### src/rtl/trigger_sequencer.sv
// Multi-line trigger engine: per-line level/edge qualification, OR/AND combining,
// pre/post sample windows, abort, auto-rearm and a saturating trigger counter.
module trigger_sequencer #(
    parameter int unsigned NUM_TRIGGER_LINES = 4,
    parameter int unsigned COUNT_W           = 16
) (
    input  logic                           clk,
    input  logic                           rst,
    input  logic                           arm,
    input  logic                           abort,
    input  logic [NUM_TRIGGER_LINES-1:0]   triggers,
    input  logic [NUM_TRIGGER_LINES-1:0]   mask,
    input  logic [2*NUM_TRIGGER_LINES-1:0] mode,
    input  logic                           combine,
    input  logic [COUNT_W-1:0]             pre_count,
    input  logic [COUNT_W-1:0]             post_count,
    input  logic                           auto_rearm,
    output logic [2:0]                     trigger_state,
    output logic                           busy,
    output logic                           trig_pulse,
    output logic                           done,
    output logic [COUNT_W-1:0]             trig_count
);

    typedef enum logic [2:0] {
        S_IDLE  = 3'd0,
        S_PRE   = 3'd1,
        S_ARMED = 3'd2,
        S_POST  = 3'd3,
        S_DONE  = 3'd4
    } state_t;

    state_t state, state_nx;

    logic [NUM_TRIGGER_LINES-1:0]   trig_q, trig_qq;
    logic [NUM_TRIGGER_LINES-1:0]   mask_r;
    logic [2*NUM_TRIGGER_LINES-1:0] mode_r;
    logic                           combine_r;
    logic [COUNT_W-1:0]             post_r;
    logic [COUNT_W-1:0]             cnt, cnt_nx;
    logic [NUM_TRIGGER_LINES-1:0]   line_hit;
    logic                           match;
    logic                           start;
    logic                           load_cfg;
    logic                           pulse_nx, done_nx, count_inc, busy_nx;

    always_comb begin
        line_hit = '0;
        for (int unsigned i = 0; i < NUM_TRIGGER_LINES; i++) begin
            case (mode_r[2*i +: 2])
                2'b00:   line_hit[i] = trig_q[i];
                2'b01:   line_hit[i] = ~trig_q[i];
                2'b10:   line_hit[i] = trig_q[i] & ~trig_qq[i];
                default: line_hit[i] = ~trig_q[i] & trig_qq[i];
            endcase
        end
    end

    // An empty mask must never match, including in AND mode where the reduction would be vacuously true.
    assign match = (|mask_r) &&
                   (combine_r ? (&(line_hit | ~mask_r)) : (|(line_hit & mask_r)));

    assign start = ((state == S_IDLE) && arm) ||
                   ((state == S_DONE) && (arm || auto_rearm));

    always_comb begin
        state_nx  = state;
        cnt_nx    = cnt;
        load_cfg  = 1'b0;
        pulse_nx  = 1'b0;
        done_nx   = 1'b0;
        count_inc = 1'b0;

        case (state)
            S_IDLE: ;
            S_PRE: begin
                if (cnt <= COUNT_W'(1)) begin
                    state_nx = S_ARMED;
                    cnt_nx   = '0;
                end else begin
                    cnt_nx = cnt - COUNT_W'(1);
                end
            end
            S_ARMED: begin
                if (match) begin
                    pulse_nx  = 1'b1;
                    count_inc = 1'b1;
                    if (post_r == '0) begin
                        state_nx = S_DONE;
                        done_nx  = 1'b1;
                    end else begin
                        state_nx = S_POST;
                        cnt_nx   = post_r;
                    end
                end
            end
            S_POST: begin
                if (cnt <= COUNT_W'(1)) begin
                    state_nx = S_DONE;
                    done_nx  = 1'b1;
                    cnt_nx   = '0;
                end else begin
                    cnt_nx = cnt - COUNT_W'(1);
                end
            end
            S_DONE: ;
            default: state_nx = S_IDLE;
        endcase

        if (start) begin
            load_cfg = 1'b1;
            cnt_nx   = pre_count;
            state_nx = (pre_count == '0) ? S_ARMED : S_PRE;
        end

        if (abort) begin
            state_nx  = S_IDLE;
            cnt_nx    = '0;
            load_cfg  = 1'b0;
            pulse_nx  = 1'b0;
            done_nx   = 1'b0;
            count_inc = 1'b0;
        end

        busy_nx = (state_nx == S_PRE) || (state_nx == S_ARMED) || (state_nx == S_POST);
    end

    always_ff @(posedge clk or posedge rst) begin
        if (rst) begin
            state      <= S_IDLE;
            trig_q     <= '0;
            trig_qq    <= '0;
            mask_r     <= '0;
            mode_r     <= '0;
            combine_r  <= 1'b0;
            post_r     <= '0;
            cnt        <= '0;
            busy       <= 1'b0;
            trig_pulse <= 1'b0;
            done       <= 1'b0;
            trig_count <= '0;
        end else begin
            trig_q     <= triggers;
            trig_qq    <= trig_q;
            state      <= state_nx;
            cnt        <= cnt_nx;
            busy       <= busy_nx;
            trig_pulse <= pulse_nx;
            done       <= done_nx;
            if (load_cfg) begin
                mask_r    <= mask;
                mode_r    <= mode;
                combine_r <= combine;
                post_r    <= post_count;
            end
            if (count_inc && (trig_count != '1))
                trig_count <= trig_count + COUNT_W'(1);
        end
    end

    assign trigger_state = state;

endmodule
### config.mk
export PLATFORM = asap7
export DESIGN_NAME = trigger_sequencer
export DESIGN_NICKNAME = d
export VERILOG_FILES = /design/src/rtl/trigger_sequencer.sv
export SDC_FILE = /design/constraint.sdc
export NUM_CORES = 1
export LEC_CHECK = 0
export BUFFER_PORTS_ARGS = -buffer_cell BUFx2_ASAP7_75t_R
export CAP_MARGIN = 0
export CORE_AREA = 1.2 1.2 16.8 9.3
export CORNER = WC
export CTS_CLUSTER_SIZE = 28
export DETAILED_ROUTE_END_ITERATION = 10
export DIE_AREA = 0 0 18 10.5
export GPL_TIMING_DRIVEN = 0
export HOLD_SLACK_MARGIN = 2.0
export PLACE_DENSITY_LB_ADDON = 0.1
export SLEW_MARGIN = 15
export SYNTH_ARGS = -nofsm -noshare
export SYNTH_HDL_FRONTEND = slang
export SYNTH_SLANG_ARGS = --single-unit
### constraint.sdc
# times in ps, capacitances in fF
create_clock -name clk -period 431 [get_ports clk]
set_input_delay 43.1 -clock clk [delete_from_list [all_inputs] [get_ports clk]]
set_output_delay 43.1 -clock clk [all_outputs]
set_load 2 [all_outputs]
### asap7_excerpts/config.mk
# From asap7/config.mk (excerpt)
# The design's config.mk overrides what is set with ?=.
export DONT_USE_CELLS          = *x1p*_ASAP7* *xp*_ASAP7*
export DONT_USE_CELLS          += SDF* ICG*
export IO_PLACER_H             ?= M4
export IO_PLACER_V             ?= M5
export PLACE_DENSITY ?= 0.60
export MIN_ROUTING_LAYER       ?= M2
export MIN_CLK_ROUTING_LAYER   ?= M4
export MAX_ROUTING_LAYER       ?= M7
### asap7_excerpts/tech.lef
# From asap7/lef/asap7_tech_1x_201209.lef (excerpt)
LAYER M2
  TYPE ROUTING ;
  DIRECTION HORIZONTAL ;
  WIDTH 0.018 ;
  PITCH 0.045 0.036 ;
END M2
LAYER M3
  TYPE ROUTING ;
  DIRECTION VERTICAL ;
  PITCH 0.036 ;
  WIDTH 0.018 ;
END M3
LAYER M4
  TYPE ROUTING ;
  DIRECTION HORIZONTAL ;
  PITCH 0.048 ;
  WIDTH 0.024 ;
END M4
LAYER M5
  TYPE ROUTING ;
  DIRECTION VERTICAL ;
  PITCH 0.048 ;
  WIDTH 0.024 ;
END M5
LAYER M6
  TYPE ROUTING ;
  DIRECTION HORIZONTAL ;
  PITCH 0.064 ;
  WIDTH 0.032 ;
END M6
LAYER M7
  TYPE ROUTING ;
  DIRECTION VERTICAL ;
  PITCH 0.064 ;
  WIDTH 0.032 ;
  TYPE ROUTING ;
  DIRECTION VERTICAL ;
END M7
# From asap7/lef/asap7sc7p5t_28_R_1x_220121a.lef (excerpt)
SITE asap7sc7p5t
  CLASS CORE ;
  SIZE 0.054 BY 0.270 ;
END asap7sc7p5t
### asap7_excerpts/setRC.tcl
# From asap7/setRC.tcl (excerpt)
# kohm/um and fF/um, for estimates until the routed wires are extracted.
set_layer_rc -layer M2 -resistance 4.62311E-02 -capacitance 1.84542E-01
set_layer_rc -layer M3 -resistance 3.63251E-02 -capacitance 1.53955E-01
set_layer_rc -layer M4 -resistance 2.03083E-02 -capacitance 1.89434E-01
set_layer_rc -layer M5 -resistance 1.93005E-02 -capacitance 1.71593E-01
set_layer_rc -layer M6 -resistance 1.18619E-02 -capacitance 1.76146E-01
set_layer_rc -layer M7 -resistance 1.25311E-02 -capacitance 1.47030E-01
set_wire_rc -signal -resistance 3.23151E-02 -capacitance 1.73323E-01
set_wire_rc -clock -resistance 5.13971E-02 -capacitance 1.44549E-01
### asap7_excerpts/cells.lib
/* Parts of the Liberty data used for synthesis and timing (excerpt, values as in the source).
   Cells: for some kinds of gate, the type with the most total area after synthesis of the first
   run. Some cells of the worst setup path after synthesis of the first run are included. Some of
   that path's arcs have their delay table, with only the index points near the path's slews and
   loads. Where several tables fit an arc's edges, the slowest sets its delay; tables that set no
   delay on this path are left out. The other tables are samples, cut to their first index points.
   All files have the units and conditions of the first. Everything else is left out. */
/* asap7/lib/NLDM/asap7sc7p5t_AO_RVT_SS_nldm_211120.lib.gz */
library (asap7sc7p5t_AO_RVT_SS_nldm_211120) {
  delay_model : table_lookup;
  capacitive_load_unit (1,ff);
  leakage_power_unit : "1pW";
  time_unit : "1ps";
  voltage_unit : "1V";
  nom_temperature : 100;
  nom_voltage : 0.63;
  operating_conditions (PVT_0P63V_100C) {
    process : 1;
    temperature : 100;
    voltage : 0.63;
  }
  lu_table_template (delay_template_7x7_x1) {
    variable_1 : input_net_transition;
    variable_2 : total_output_net_capacitance;
  }
  cell (AO221x1_ASAP7_75t_R) {
    area : 0.1458;
    pin (Y) {
      direction : output;
      function : "(A1 * A2) + (B1 * B2) + (C)";
      max_capacitance : 46.08;
      timing () {
        related_pin : "B2";
        timing_sense : positive_unate;
        timing_type : combinational;
        when : "(A1 * !A2 * B1 * !C)";
        cell_fall (delay_template_7x7_x1) {
          index_1 ("5, 10, 20");
          index_2 ("0.72, 1.44");
          values ( \
            "42.0585, 47.5843", \
            "43.2921, 48.7795", \
            "45.54, 51.0851" \
          );
        }
      }
    }
    pin (A1) {
      direction : input;
      capacitance : 0.437155;
    }
    pin (A2) {
      direction : input;
      capacitance : 0.404668;
    }
    pin (B1) {
      direction : input;
      capacitance : 0.483656;
    }
    pin (B2) {
      direction : input;
      capacitance : 0.451061;
    }
    pin (C) {
      direction : input;
      capacitance : 0.447895;
    }
  }
}
/* asap7/lib/NLDM/asap7sc7p5t_INVBUF_RVT_SS_nldm_220122.lib.gz */
library (asap7sc7p5t_INVBUF_RVT_SS_nldm_211120) {
  cell (INVx1_ASAP7_75t_R) {
    area : 0.04374;
    leakage_power () {
      value : 707.158;
    }
    pin (Y) {
      direction : output;
      function : "!A";
      max_capacitance : 46.08;
    }
    pin (A) {
      direction : input;
      capacitance : 0.578766;
    }
  }
}
/* asap7/lib/NLDM/asap7sc7p5t_OA_RVT_SS_nldm_211120.lib.gz */
library (asap7sc7p5t_OA_RVT_SS_nldm_211120) {
  lu_table_template (delay_template_7x7_x1) {
    variable_1 : input_net_transition;
    variable_2 : total_output_net_capacitance;
  }
  cell (OA211x2_ASAP7_75t_R) {
    area : 0.11664;
    pin (Y) {
      direction : output;
      function : "(A1 * B * C) + (A2 * B * C)";
      max_capacitance : 92.16;
      timing () {
        related_pin : "B";
        timing_sense : positive_unate;
        timing_type : combinational;
        when : "(A1 * A2 * C)";
        cell_fall (delay_template_7x7_x1) {
          index_1 ("10, 20");
          index_2 ("1.44, 2.88");
          values ( \
            "54.3689, 60.5942", \
            "57.5715, 63.7942" \
          );
        }
      }
    }
    pin (A1) {
      direction : input;
      capacitance : 0.452518;
    }
    pin (A2) {
      direction : input;
      capacitance : 0.481403;
    }
    pin (B) {
      direction : input;
      capacitance : 0.364942;
    }
    pin (C) {
      direction : input;
      capacitance : 0.375156;
    }
  }
  cell (OA21x2_ASAP7_75t_R) {
    area : 0.10206;
    leakage_power () {
      value : 2495.68;
    }
    pin (Y) {
      direction : output;
      function : "(A1 * B) + (A2 * B)";
      max_capacitance : 92.16;
    }
    pin (A1) {
      direction : input;
      capacitance : 0.513005;
    }
    pin (A2) {
      direction : input;
      capacitance : 0.542924;
    }
    pin (B) {
      direction : input;
      capacitance : 0.531608;
    }
  }
}
/* asap7/lib/NLDM/asap7sc7p5t_SEQ_RVT_SS_nldm_220123.lib */
library (asap7sc7p5t_SEQ_RVT_SS_nldm_220123) {
  lu_table_template (delay_template_7x7) {
    variable_1 : input_net_transition;
    variable_2 : total_output_net_capacitance;
  }
  power_lut_template (passive_power_template_7x1) {
    variable_1 : input_transition_time;
  }
  cell (DFFASRHQNx1_ASAP7_75t_R) {
    area : 0.37908;
    leakage_power () {
      value : 4004.39;
    }
    pin (QN) {
      direction : output;
      function : "IQN";
      max_capacitance : 46.08;
      timing () {
        related_pin : "CLK";
        timing_sense : non_unate;
        timing_type : rising_edge;
        cell_rise (delay_template_7x7) {
          index_1 ("5, 10");
          index_2 ("1.44, 2.88, 5.76");
          values ( \
            "83.5419, 97.0244, 119.339", \
            "85.3986, 98.8772, 121.191" \
          );
        }
      }
    }
    pin (CLK) {
      direction : input;
      capacitance : 0.433982;
      internal_power () {
        when : "(!D * !RESETN * !SETN * !QN)";
        rise_power (passive_power_template_7x1) {
          index_1 ("5, 10");
          values ( \
            "0.212268, 0.210696" \
          );
        }
      }
    }
    pin (D) {
      direction : input;
      capacitance : 0.527811;
    }
    pin (RESETN) {
      direction : input;
      capacitance : 0.704025;
    }
    pin (SETN) {
      direction : input;
      capacitance : 1.02641;
    }
    ff (IQN,IQNN) {
      clear : "!SETN";
      clocked_on : "CLK";
      next_state : "!D";
      preset : "!RESETN";
    }
  }
}
/* asap7/lib/NLDM/asap7sc7p5t_SIMPLE_RVT_SS_nldm_211120.lib.gz */
library (asap7sc7p5t_SIMPLE_RVT_SS_nldm_211120) {
  lu_table_template (delay_template_7x7_x1) {
    variable_1 : input_net_transition;
    variable_2 : total_output_net_capacitance;
  }
  cell (AND4x1_ASAP7_75t_R) {
    area : 0.10206;
    pin (Y) {
      direction : output;
      function : "(A * B * C * D)";
      max_capacitance : 46.08;
      timing () {
        related_pin : "D";
        timing_sense : positive_unate;
        timing_type : combinational;
        cell_rise (delay_template_7x7_x1) {
          index_1 ("40, 80");
          index_2 ("0.72, 1.44");
          values ( \
            "49.7909, 56.275", \
            "55.1889, 61.8948" \
          );
        }
      }
    }
    pin (A) {
      direction : input;
      capacitance : 0.553061;
    }
    pin (B) {
      direction : input;
      capacitance : 0.510941;
    }
    pin (C) {
      direction : input;
      capacitance : 0.507309;
    }
    pin (D) {
      direction : input;
      capacitance : 0.526481;
    }
  }
}
# Use of the excerpt's cells after synthesis of the first run

Instances and area:

| cell             | number | area (um^2) |
|---|---|---|
| DFFASRHQNx1      | 75     | 28.431 |
| OA21x2           | 42     | 4.287 |
| INVx1            | 49     | 2.143 |
| OA211x2          | 14     | 1.633 |
| AND4x1           | 14     | 1.429 |
| AO221x1          | 4      | 0.583 |
| other types (32) | 224    | 23.328 |
| total            | 422    | 61.834 |

# Cell delays on the worst setup path before layout of the first run

No wires, ideal clock.

Path type: register to register
Launch clock arrival: 0.0 ps

Arcs:

| cell        | arc       | edge in and out | slew at the input (ps) | fanout | load (fF) | arc delay (ps) | output arrival (ps) |
|---|---|---|---|---|---|---|---|
| DFFASRHQNx1 | CLK -> QN | rise -> rise    | 0.0                    | 6      | 4.48      | 107.5          | 107.5 |
| AND4x1      | A -> Y    | rise -> rise    | 83.6                   | 5      | 2.90      | 76.7           | 184.2 |
| AND3x1      | C -> Y    | rise -> rise    | 54.1                   | 5      | 2.50      | 56.9           | 241.2 |
| AND4x1      | D -> Y    | rise -> rise    | 44.7                   | 2      | 1.34      | 56.0           | 297.2 |
| XNOR2x2     | B -> Y    | rise -> fall    | 32.7                   | 1      | 0.45      | 55.5           | 352.7 |
| AO221x1     | B2 -> Y   | fall -> fall    | 14.7                   | 1      | 0.36      | 41.6           | 394.3 |
| OA211x2     | B -> Y    | fall -> fall    | 15.9                   | 1      | 0.53      | 52.3           | 446.6 |
| AO21x1      | A2 -> Y   | fall -> fall    | 19.8                   | 1      | 0.52      | 31.4           | 478.0 |

Arrival time: 478.0 ps
Data required time: 419.0 ps
Setup slack: -59.0 ps

==> impl_metrics.yaml, run 1 <==
outcome:
  status: "finished, violations left"
  violations: "setup timing"
sta:
  finClkSkew_ps: 7.50
  tns_ps: -1960
  slew_viol_final: 0
  tightest_slew_ps: 97.6
  slew-limit-headroom: 0.695
  fin_ws_ps: -71.5
  setup_violations: 37
  timing.final.crit_share: 1.17
  grt_setup_unrepaired: "yes"
  fin_crit_ps: 503
  hold_ws_ps: 5.16
  fmax_mhz: 1990
  final_hold_viol_count: 0
detailed_routing:
  drt_iter0_drc: 178
  ant_nets: 0
  route.detailed.wl_per_inst_microns: 2.10
  drt-pass1-iter-count: 4
  vias_per_cell: 7.11
  finalWirelength_microns: 1560
  route.vias.total: 5275
  drc: 0
yosys:
  yosysUniqueCellTypes: 38
  synth.area.top_cells: "DFFASRHQNx1 (46%), OA21x2 (6.9%), INVx1 (3.5%), NAND2x1 (3.1%), AO21x1 (3.0%)"
  ys_warn_count: 1
  async_reset_ff_frac: 1.00
  ys_seq_area_frac: 0.460
  syn_inst: 422
  ys.flop_type: "DFFASRHQNx1"
  synth_top_cell_area_share: 0.460
  syn_area_per_cell_sq_um: 0.147
  yosys.area.top_type: "DFFASRHQNx1"
  ys_ff_latch: 75
  synth_area_sq_um: 61.8
floorplanning:
  fp.dieH_microns: 10.5
  die_width_microns: 18
  die-area_sq_um: 189
  initial_utilization: 0.508
  rows: 29
  core_sq_um: 122
  ios: 76
clock_tree:
  insertion_delay_ps: 95
  clockBufferDepth: 2
  clk_pin_slew_worst_paths_ps: 38
  htreeDepth: 3
  cts_sinks: 75
  cts-root-buf: "BUFx4"
  cts_tree: "built"
  cts_buffers: 9
placement:
  pre_cts_slack_ps: -83.5
  dp_cells: 631
  hpwl_microns: 1110
  io_buffers: 75
  routabilityCongestion: 0.584
grt:
  track_usage: 0.101
  first_global_vias: 4753
  overflow: 0
  grt_max_degree: 35
  grt_first_pass_wirelength_microns: 2390
final_layout:
  seqCellArea_sq_um: 28.4
  areaGrowthSynthToFinish_pct: 34.8
  drive_gt1_frac: 0.504
  final_common_cell: "BUFx2"
  fill_cells: 666
  fin_nets: 733
  multi_input_area_sq_um: 29.7
  mostFrequentLayoutCells: "BUFx2 (170), DFFASRHQNx1 (75), TIEHIx1 (75)"
  instances_no_fill: 742
  antenna_cells: 0
flow_run:
  max_cap_violations: 0
critical_path:
  cp.required_ps: 495
  cp-start-kind: "flip-flop"
  end_kind: "flip-flop"
  worstSetupPathType: "flip-flop to flip-flop"
  arrival_ps: 566
  path_max_fanout: 10
power:
  p_total_mw: 0.594
  worst_ir_drop_vdd_mv: 3.77
  leakagePower_nw: 933
  power_density_mw_per_mm2: 7130
hold_path:
  hold_class: "input port to flip-flop"
==> cell usage after synthesis (all sizes together), types with 2 or more instances <==
cell type / n
OA21: 42
AO32: 11
OAI22: 6
NOR2: 18
OAI21: 3
AOI21: 12
AO21: 21
AO31: 2
OA211: 14
OR3: 5
INV: 56
NAND2: 22
BUF: 22
OR4: 9
OA33: 2
AND2: 11
AO221: 4
AND4: 15
OA22: 2
XOR2: 4
DFFASRHQN: 75
OR2: 21
AO22: 7
XNOR2: 15
AND5: 2
AND3: 18
==> kinds of logic (layout without fill, tap and decap cells) <==
kind of cell,Yosys count,after routing,share of synthesized area
flops,75,75,0.460
compound gates,128,128,0.236
other cells,1,75,0.000707
simple gates,121,121,0.180
buf+inv,78,266,0.0726
xor+xnor,19,19,0.0507
==> worst paths after layout <==
kind | startpoint | end | slack [ps] | cells after the start
worst min register to register | trig_q[1]$_DFF_PP0_ | trig_qq[1]$_DFF_PP0_ | 78 | 1
worst max-delay path | trigger_state[1]$_DFF_PP0_ | trig_count[5]$_DFFE_PP0P_ | -72 | 9
min in group asynchronous | rst | trig_qq[2]$_DFF_PP0_ | 6 | 4
worst max register to register | trigger_state[1]$_DFF_PP0_ | trig_count[5]$_DFFE_PP0P_ | -72 | 9
max in group asynchronous | rst | combine_r$_DFFE_PP0P_ | 334 | 5
worst min-delay path | post_count[8] | post_r[8]$_DFFE_PP0P_ | 5 | 3
==> worst max-delay path, cell delays in order (launching register included) <==
cell,delay (ps)
DFFASRHQNx1,98
BUFx6f,40
INVx3,16
AND3x1,37
BUFx3,42
AND2x2,39
AND4x2,75
BUFx12f,37
AND3x2,49
XNOR2x1,35
==> stage by stage <==
stage           util  area, sq um
2_1_floorplan      -         65.4
3_3_place_gp   0.596         72.6
3_5_place_dp   0.602         73.3
4_1_cts        0.677         82.4
5_1_grt        0.685         83.4
6_report       0.685         83.4
==> layer usage <==
metal / wire length (microns) / global-route usage / vias up
M4: 224 / 0.0376 / 58
M1: - / - / 1896
M6: 0 / 0 / 0
M3: 647 / 0.167 / 434
M5: 50 / 0.0246 / 2
M2: 636 / 0.268 / 2885
M7: 0 / 0 / -
==> timing repair <==
action                     in CTS  in global routing
pin swaps                      22                 10
gates resized for setup        33                 12
setup buffers                  37                  6
hold endpoints to repair       46                  5
cloned                          2                  0
setup endpoints to repair      46                 48
hold buffers                   48                  5
==> layout make-up <==
class,instances,area share
Multi-Input combinational cell,268,0.356
Buffer,19,0.0220
Tap cell,58,0.0203
Timing Repair Buffer,175,0.169
Inverter,56,0.0315
Tie cell,75,0.0394
Sequential cell,75,0.341
Clock buffer,11,0.0156
Clock inverter,5,0.00507
==> state kept, by name, indices dropped and copies added (netlist names) <==
name,flops
cnt,16
trigger_state,3
trig_pulse,1
trig_q,4
mode_r,8
trig_count,16
trig_qq,4
post_r,16
mask_r,4
done,1
busy,1
combine_r,1
==> power breakdown <==
part | internal, mW | switching, mW
clock network | 0.0476 | 0.0605
registers | 0.183 | 0.0279
logic | 0.153 | 0.122
total | 0.383 | 0.210
Power figures use the tool's default switching activity.
==> inputs of run 2 (changes only) <==
PLACE_DENSITY_LB_ADDON = 0.05   (was 0.1)
==> impl_metrics.yaml, run 2 (synthesized netlist as in run 1, its figures left out) <==
final_layout:
  fill_cells: 668
  drive_gt1_frac: 0.501
  antenna_cells: 0
  seqCellArea_sq_um: 28.4
  multi_input_area_sq_um: 30.0
  mostFrequentLayoutCells: "BUFx2 (162), DFFASRHQNx1 (75), TIEHIx1 (75)"
  fin_nets: 723
  largestRegisters: "cnt (16), post_r (16), trig_count (16)"
  final_cell_area_sq_um: 83.3
  areaGrowthSynthToFinish_pct: 34.7
  final_common_cell: "BUFx2"
floorplanning:
  die_width_microns: 18
  die-area_sq_um: 189
  initial_utilization: 0.508
  fp.dieH_microns: 10.5
  ios: 76
  rows: 29
  core_sq_um: 122
clock_tree:
  insertion_delay_ps: 93
  cts-root-buf: "BUFx4"
  cts_buffers: 9
  htreeDepth: 3
  clockBufferDepth: 2
  cts_sinks: 75
  clk_pin_slew_worst_paths_ps: 37
  cts_tree: "built"
critical_path:
  path_max_fanout: 5
  reg2reg_setup_slack_ps: -74
  worstReg2RegEnd: "trig_count[5]$_DFFE_PP0P_"
  cp.required_ps: 494
  worstSetupPathType: "flip-flop to flip-flop"
  rr_worst_depth: 9
  arrival_ps: 569
  crit_start: "trig_q[2]$_DFF_PP0_"
  cp-start-kind: "flip-flop"
  r2r_start: "trig_q[2]$_DFF_PP0_"
  end_kind: "flip-flop"
detailed_routing:
  drc: 0
  route.vias.total: 5166
  ant_nets: 0
  drt-pass1-iter-count: 4
  vias_per_cell: 7.06
  route.detailed.wl_per_inst_microns: 2.14
  finalWirelength_microns: 1560
  drt_iter0_drc: 149
sta:
  timing.final.crit_share: 1.17
  fin_ws_ps: -74.4
  slew-limit-headroom: 0.689
  fin_crit_ps: 505
  fmax_mhz: 1980
  tightest_slew_ps: 99.6
  setup_violations: 37
  grt_setup_unrepaired: "yes"
  final_hold_viol_count: 0
  finClkSkew_ps: 6.56
  slew_viol_final: 0
outcome:
  violations: "setup timing"
  status: "finished, violations left"
grt:
  grt_max_degree: 34
  track_usage: 0.0994
  first_global_vias: 4698
  grt_first_pass_wirelength_microns: 2400
  overflow: 0
hold_path:
  whs_endpoint: "post_r[9]$_DFFE_PP0P_"
  hold_class: "input port to flip-flop"
  min-delay-start: "post_count[9]"
  whs_path_depth: 3
power:
  leakagePower_nw: 946
  power_density_mw_per_mm2: 7210
  p_total_mw: 0.601
  worst_ir_drop_vdd_mv: 4.01
placement:
  routabilityCongestion: 0.593
  postPlaceCellArea_sq_um: 73.3
  hpwl_microns: 1130
  io_buffers: 75
  pre_cts_slack_ps: -90.2
flow_run:
  max_cap_violations: 0
==> run 2: cell count changes in the layout (fill, tap and decap cells not counted), moves of 2 or more <==
cell / before / now
AND3x1: 14 / 12
BUFx10: 1 / 3
BUFx2: 170 / 162
BUFx3: 8 / 4
BUFx6f: 13 / 17
INVx4: 3 / 1
==> run 2: timing repair <==
| item | CTS | global route |
|---|---|---|
| resized for setup | 25 | 13 |
| setup buffers | 34 | 13 |
| endpoints found under the hold margin | 28 | 11 |
| setup endpoints to repair | 46 | 47 |
| cloned | 2 | 0 |
| pin swaps | 25 | 10 |
| hold buffers | 28 | 11 |
==> run 2: worst max path at each step <==
stage	to	cells past startpoint
global placement	done$_DFF_PP0_	2
global route	trig_count[11]$_DFFE_PP0P_	8
floorplan	trig_count[5]$_DFFE_PP0P_	8
finish	trig_count[5]$_DFFE_PP0P_	9
CTS	trig_count[11]$_DFFE_PP0P_	8
detailed placement	trig_count[5]$_DFFE_PP0P_	8
==> run 2: layout make-up <==
type,instances,share of cell area
Buffer,19,0.0235
Clock buffer,14,0.0201
Sequential cell,75,0.341
Inverter,56,0.0315
Tie cell,75,0.0394
Multi-Input combinational cell,268,0.360
Tap cell,58,0.0203
Timing Repair Buffer,165,0.161
Clock inverter,2,0.00210
==> run 2: power breakdown <==
group	switching (mW)	total, mW	internal (mW)
clock network	0.0561	0.114	0.0576
logic	0.123	0.278	0.154
registers	0.0264	0.209	0.183
==> run 2: through the flow <==
stage / utilization / hold WS [ps] / setup TNS (ps) / cells
6_report: 0.684 / 5.49 / -1770 / 732
2_1_floorplan: - / 24.2 / -897 / 496
5_1_grt: 0.684 / 2.07 / -2144 / 732
3_3_place_gp: 0.596 / 49.8 / -8611 / 629
4_1_cts: 0.664 / 2.03 / -1630 / 709
3_5_place_dp: 0.602 / 50.0 / -2268 / 631
==> run 2: worst max-delay path: stages (launching register included) <==
cell         delay (ps)
DFFASRHQNx1         107
INVx2                19
OA211x2              45
OA33x2               42
AO21x1               33
BUFx6f               31
AND4x2               74
BUFx12f              38
AND3x2               49
XNOR2x1              35
==> run 2: layer usage <==
metal	routed length (microns)	share of wire	up-vias	GRT usage
M7	0	0	-	0
M6	0	0	0	0
M5	47	0.030	0	0.0239
M4	198	0.13	56	0.0453
M3	659	0.42	380	0.163
M2	658	0.42	2856	0.259
M1	-	-	1874	-
==> inputs of run 3 (changes only) <==
--- a/constraint.sdc
+++ b/constraint.sdc
@@ -4,2 +4,2 @@
 set_output_delay 43.1 -clock clk [all_outputs]
-set_load 2 [all_outputs]
+set_load 1 [all_outputs]
==> impl_metrics.yaml, run 3 (synthesized netlist as in run 1, its figures left out) <==
floorplanning:
  die_width_microns: 18
  die-area_sq_um: 189
  core_sq_um: 122
  initial_utilization: 0.508
  fp.dieH_microns: 10.5
  rows: 29
  ios: 76
critical_path:
  cpLargestDelayFamily: "simple AND/OR/NAND/NOR gates"
  cp_slowest_stage_delay_ps: 101
  r2r_start: "trig_count[3]$_DFFE_PP0P_"
  crit_slowest_cell: "DFFASRHQNx1"
  crit_start: "trig_count[3]$_DFFE_PP0P_"
  cp-start-kind: "flip-flop"
  end_kind: "flip-flop"
  arrival_ps: 567
  cp_num_buf_inv: 1
  worstSetupPathType: "flip-flop to flip-flop"
  path_cells: "OR4x1 -> OR3x1 -> OR4x1 -> OR3x1 -> AND4x2 -> BUFx6f -> AND2x4 -> XNOR2x1"
  cp.required_ps: 494
  path_max_fanout: 5
sta:
  final_hold_viol_count: 0
  hold_ws_ps: 6.83
  fin_ws_ps: -73.1
  grt_setup_unrepaired: "yes"
  slew-limit-headroom: 0.709
  tightest_slew_ps: 93.0
  slew_viol_final: 0
  fin_crit_ps: 504
  timing.final.crit_share: 1.17
  fmax_mhz: 1980
  setup_violations: 37
  finClkSkew_ps: 6.66
clock_tree:
  htreeDepth: 3
  insertion_delay_ps: 93
  clockBufferDepth: 2
  cts_sinks: 75
  cts_buffers: 9
  clk_pin_slew_worst_paths_ps: 38
  cts_tree: "built"
  cts-root-buf: "BUFx4"
final_layout:
  final_common_cell: "BUFx2"
  fin_nets: 741
  mostFrequentLayoutCells: "BUFx2 (172), DFFASRHQNx1 (75), TIEHIx1 (75)"
  areaGrowthSynthToFinish_pct: 36.8
  largestRegisters: "cnt (16), post_r (16), trig_count (16)"
  antenna_cells: 0
  drive_gt1_frac: 0.512
  seqCellArea_sq_um: 28.4
  instances_no_fill: 749
  multi_input_area_sq_um: 30.1
  final_cell_area_sq_um: 84.6
  fill_cells: 639
grt:
  grt_max_degree: 34
  overflow: 0
  track_usage: 0.102
  grt_first_pass_wirelength_microns: 2410
  first_global_vias: 4704
placement:
  io_buffers: 75
  dp_cells: 631
  postPlaceCellArea_sq_um: 73.4
  hpwl_microns: 1140
  routabilityCongestion: 0.621
  pre_cts_slack_ps: -91.2
detailed_routing:
  finalWirelength_microns: 1620
  drc: 0
  vias_per_cell: 7.11
  drt-pass1-iter-count: 4
  drt_iter0_drc: 106
  ant_nets: 0
  route.detailed.wl_per_inst_microns: 2.16
  route.vias.total: 5322
power:
  p_sw_mw: 0.209
  p_comb_frac: 0.483
  leakagePower_nw: 956
  clock_power_share: 0.171
  power_density_mw_per_mm2: 7130
  internal_power_mw: 0.393
  worst_ir_drop_vdd_mv: 3.40
  power_frac_seq: 0.346
  swShare: 0.346
flow_run:
  max_cap_violations: 0
hold_path:
  min-delay-start: "pre_count[0]"
  hold_class: "input port to flip-flop"
outcome:
  status: "finished, violations left"
  violations: "setup timing"
==> run 3: cell types whose count changed in the layout (fill, tap and decap cells not counted) <==
cell,change
BUFx6f,+2
NOR2x1,+1
BUFx8,+1
AND2x4,+2
AND2x2,-2
BUFx2,+10
INVx3,+3
BUFx3,+4
NOR2x2,-1
BUFx10,-2
INVx5,-1
==> run 3: final timing paths <==
kind	endpoint	slack, ps	cells after the start
min in group asynchronous	post_r[2]$_DFFE_PP0P_	10	4
min	cnt[0]$_DFFE_PP0P_	7	3
max in group asynchronous	trig_count[15]$_DFFE_PP0P_	329	5
min reg2reg	trig_qq[2]$_DFF_PP0_	78	1
max reg2reg	trig_count[2]$_DFFE_PP0P_	-73	8
max	trig_count[2]$_DFFE_PP0P_	-73	8
==> run 3: layer usage <==
metal | vias to the layer above | track usage | wire [microns]
M4 | 52 | 0.0434 | 239
M3 | 461 | 0.169 | 675
M1 | 1910 | - | -
M5 | 0 | 0.0261 | 44
M2 | 2899 | 0.268 | 656
M7 | - | 0 | 0
M6 | 0 | 0 | 0
==> run 3: timing repair <==
item / 4_1_cts / 5_1_grt
endpoints found under the hold margin: 32 / 21
hold buffers: 33 / 21
setup buffers: 42 / 7
resized for setup: 43 / 12
setup endpoints to repair: 46 / 47
pin swaps: 29 / 15
gates cloned: 3 / 0
==> run 3: worst register-to-register path, stage by stage (launching register included) <==
cell,delay (ps)
DFFASRHQNx1,101
OR4x1,69
OR3x1,56
OR4x1,65
OR3x1,48
AND4x2,43
BUFx6f,41
AND2x4,32
XNOR2x1,18
==> run 3: final cells by class <==
cell class                      instances  area share
Tie cell                               75      0.0388
Timing Repair Buffer                  182       0.175
Multi-Input combinational cell        268       0.356
Sequential cell                        75       0.336
Buffer                                 20      0.0250
Clock inverter                          4     0.00345
Tap cell                               58      0.0200
Inverter                               56      0.0310
Clock buffer                           11      0.0153
==> run 3: power by group through the flow <==
| stage | combinational (mW) | clock [mW] | sequential (mW) |
|---|---|---|---|
| after floorplan | 0.193 | 0 | 0.215 |
| after global placement | 0.222 | 0 | 0.220 |
| after detailed placement | 0.225 | 0 | 0.220 |
| after CTS | 0.281 | 0.104 | 0.207 |
| after global routing | 0.303 | 0.109 | 0.211 |
| final | 0.291 | 0.103 | 0.209 |
==> run 3: through the flow <==
step / utilization / TNS, ps / power, mW
after global routing: 0.695 / -2250 / 0.622
after global placement: 0.597 / -9102 / 0.442
after detailed placement: 0.603 / -2363 / 0.445
after floorplan: - / -877 / 0.408
final: 0.695 / -1935 / 0.603
after CTS: 0.676 / -1675 / 0.592
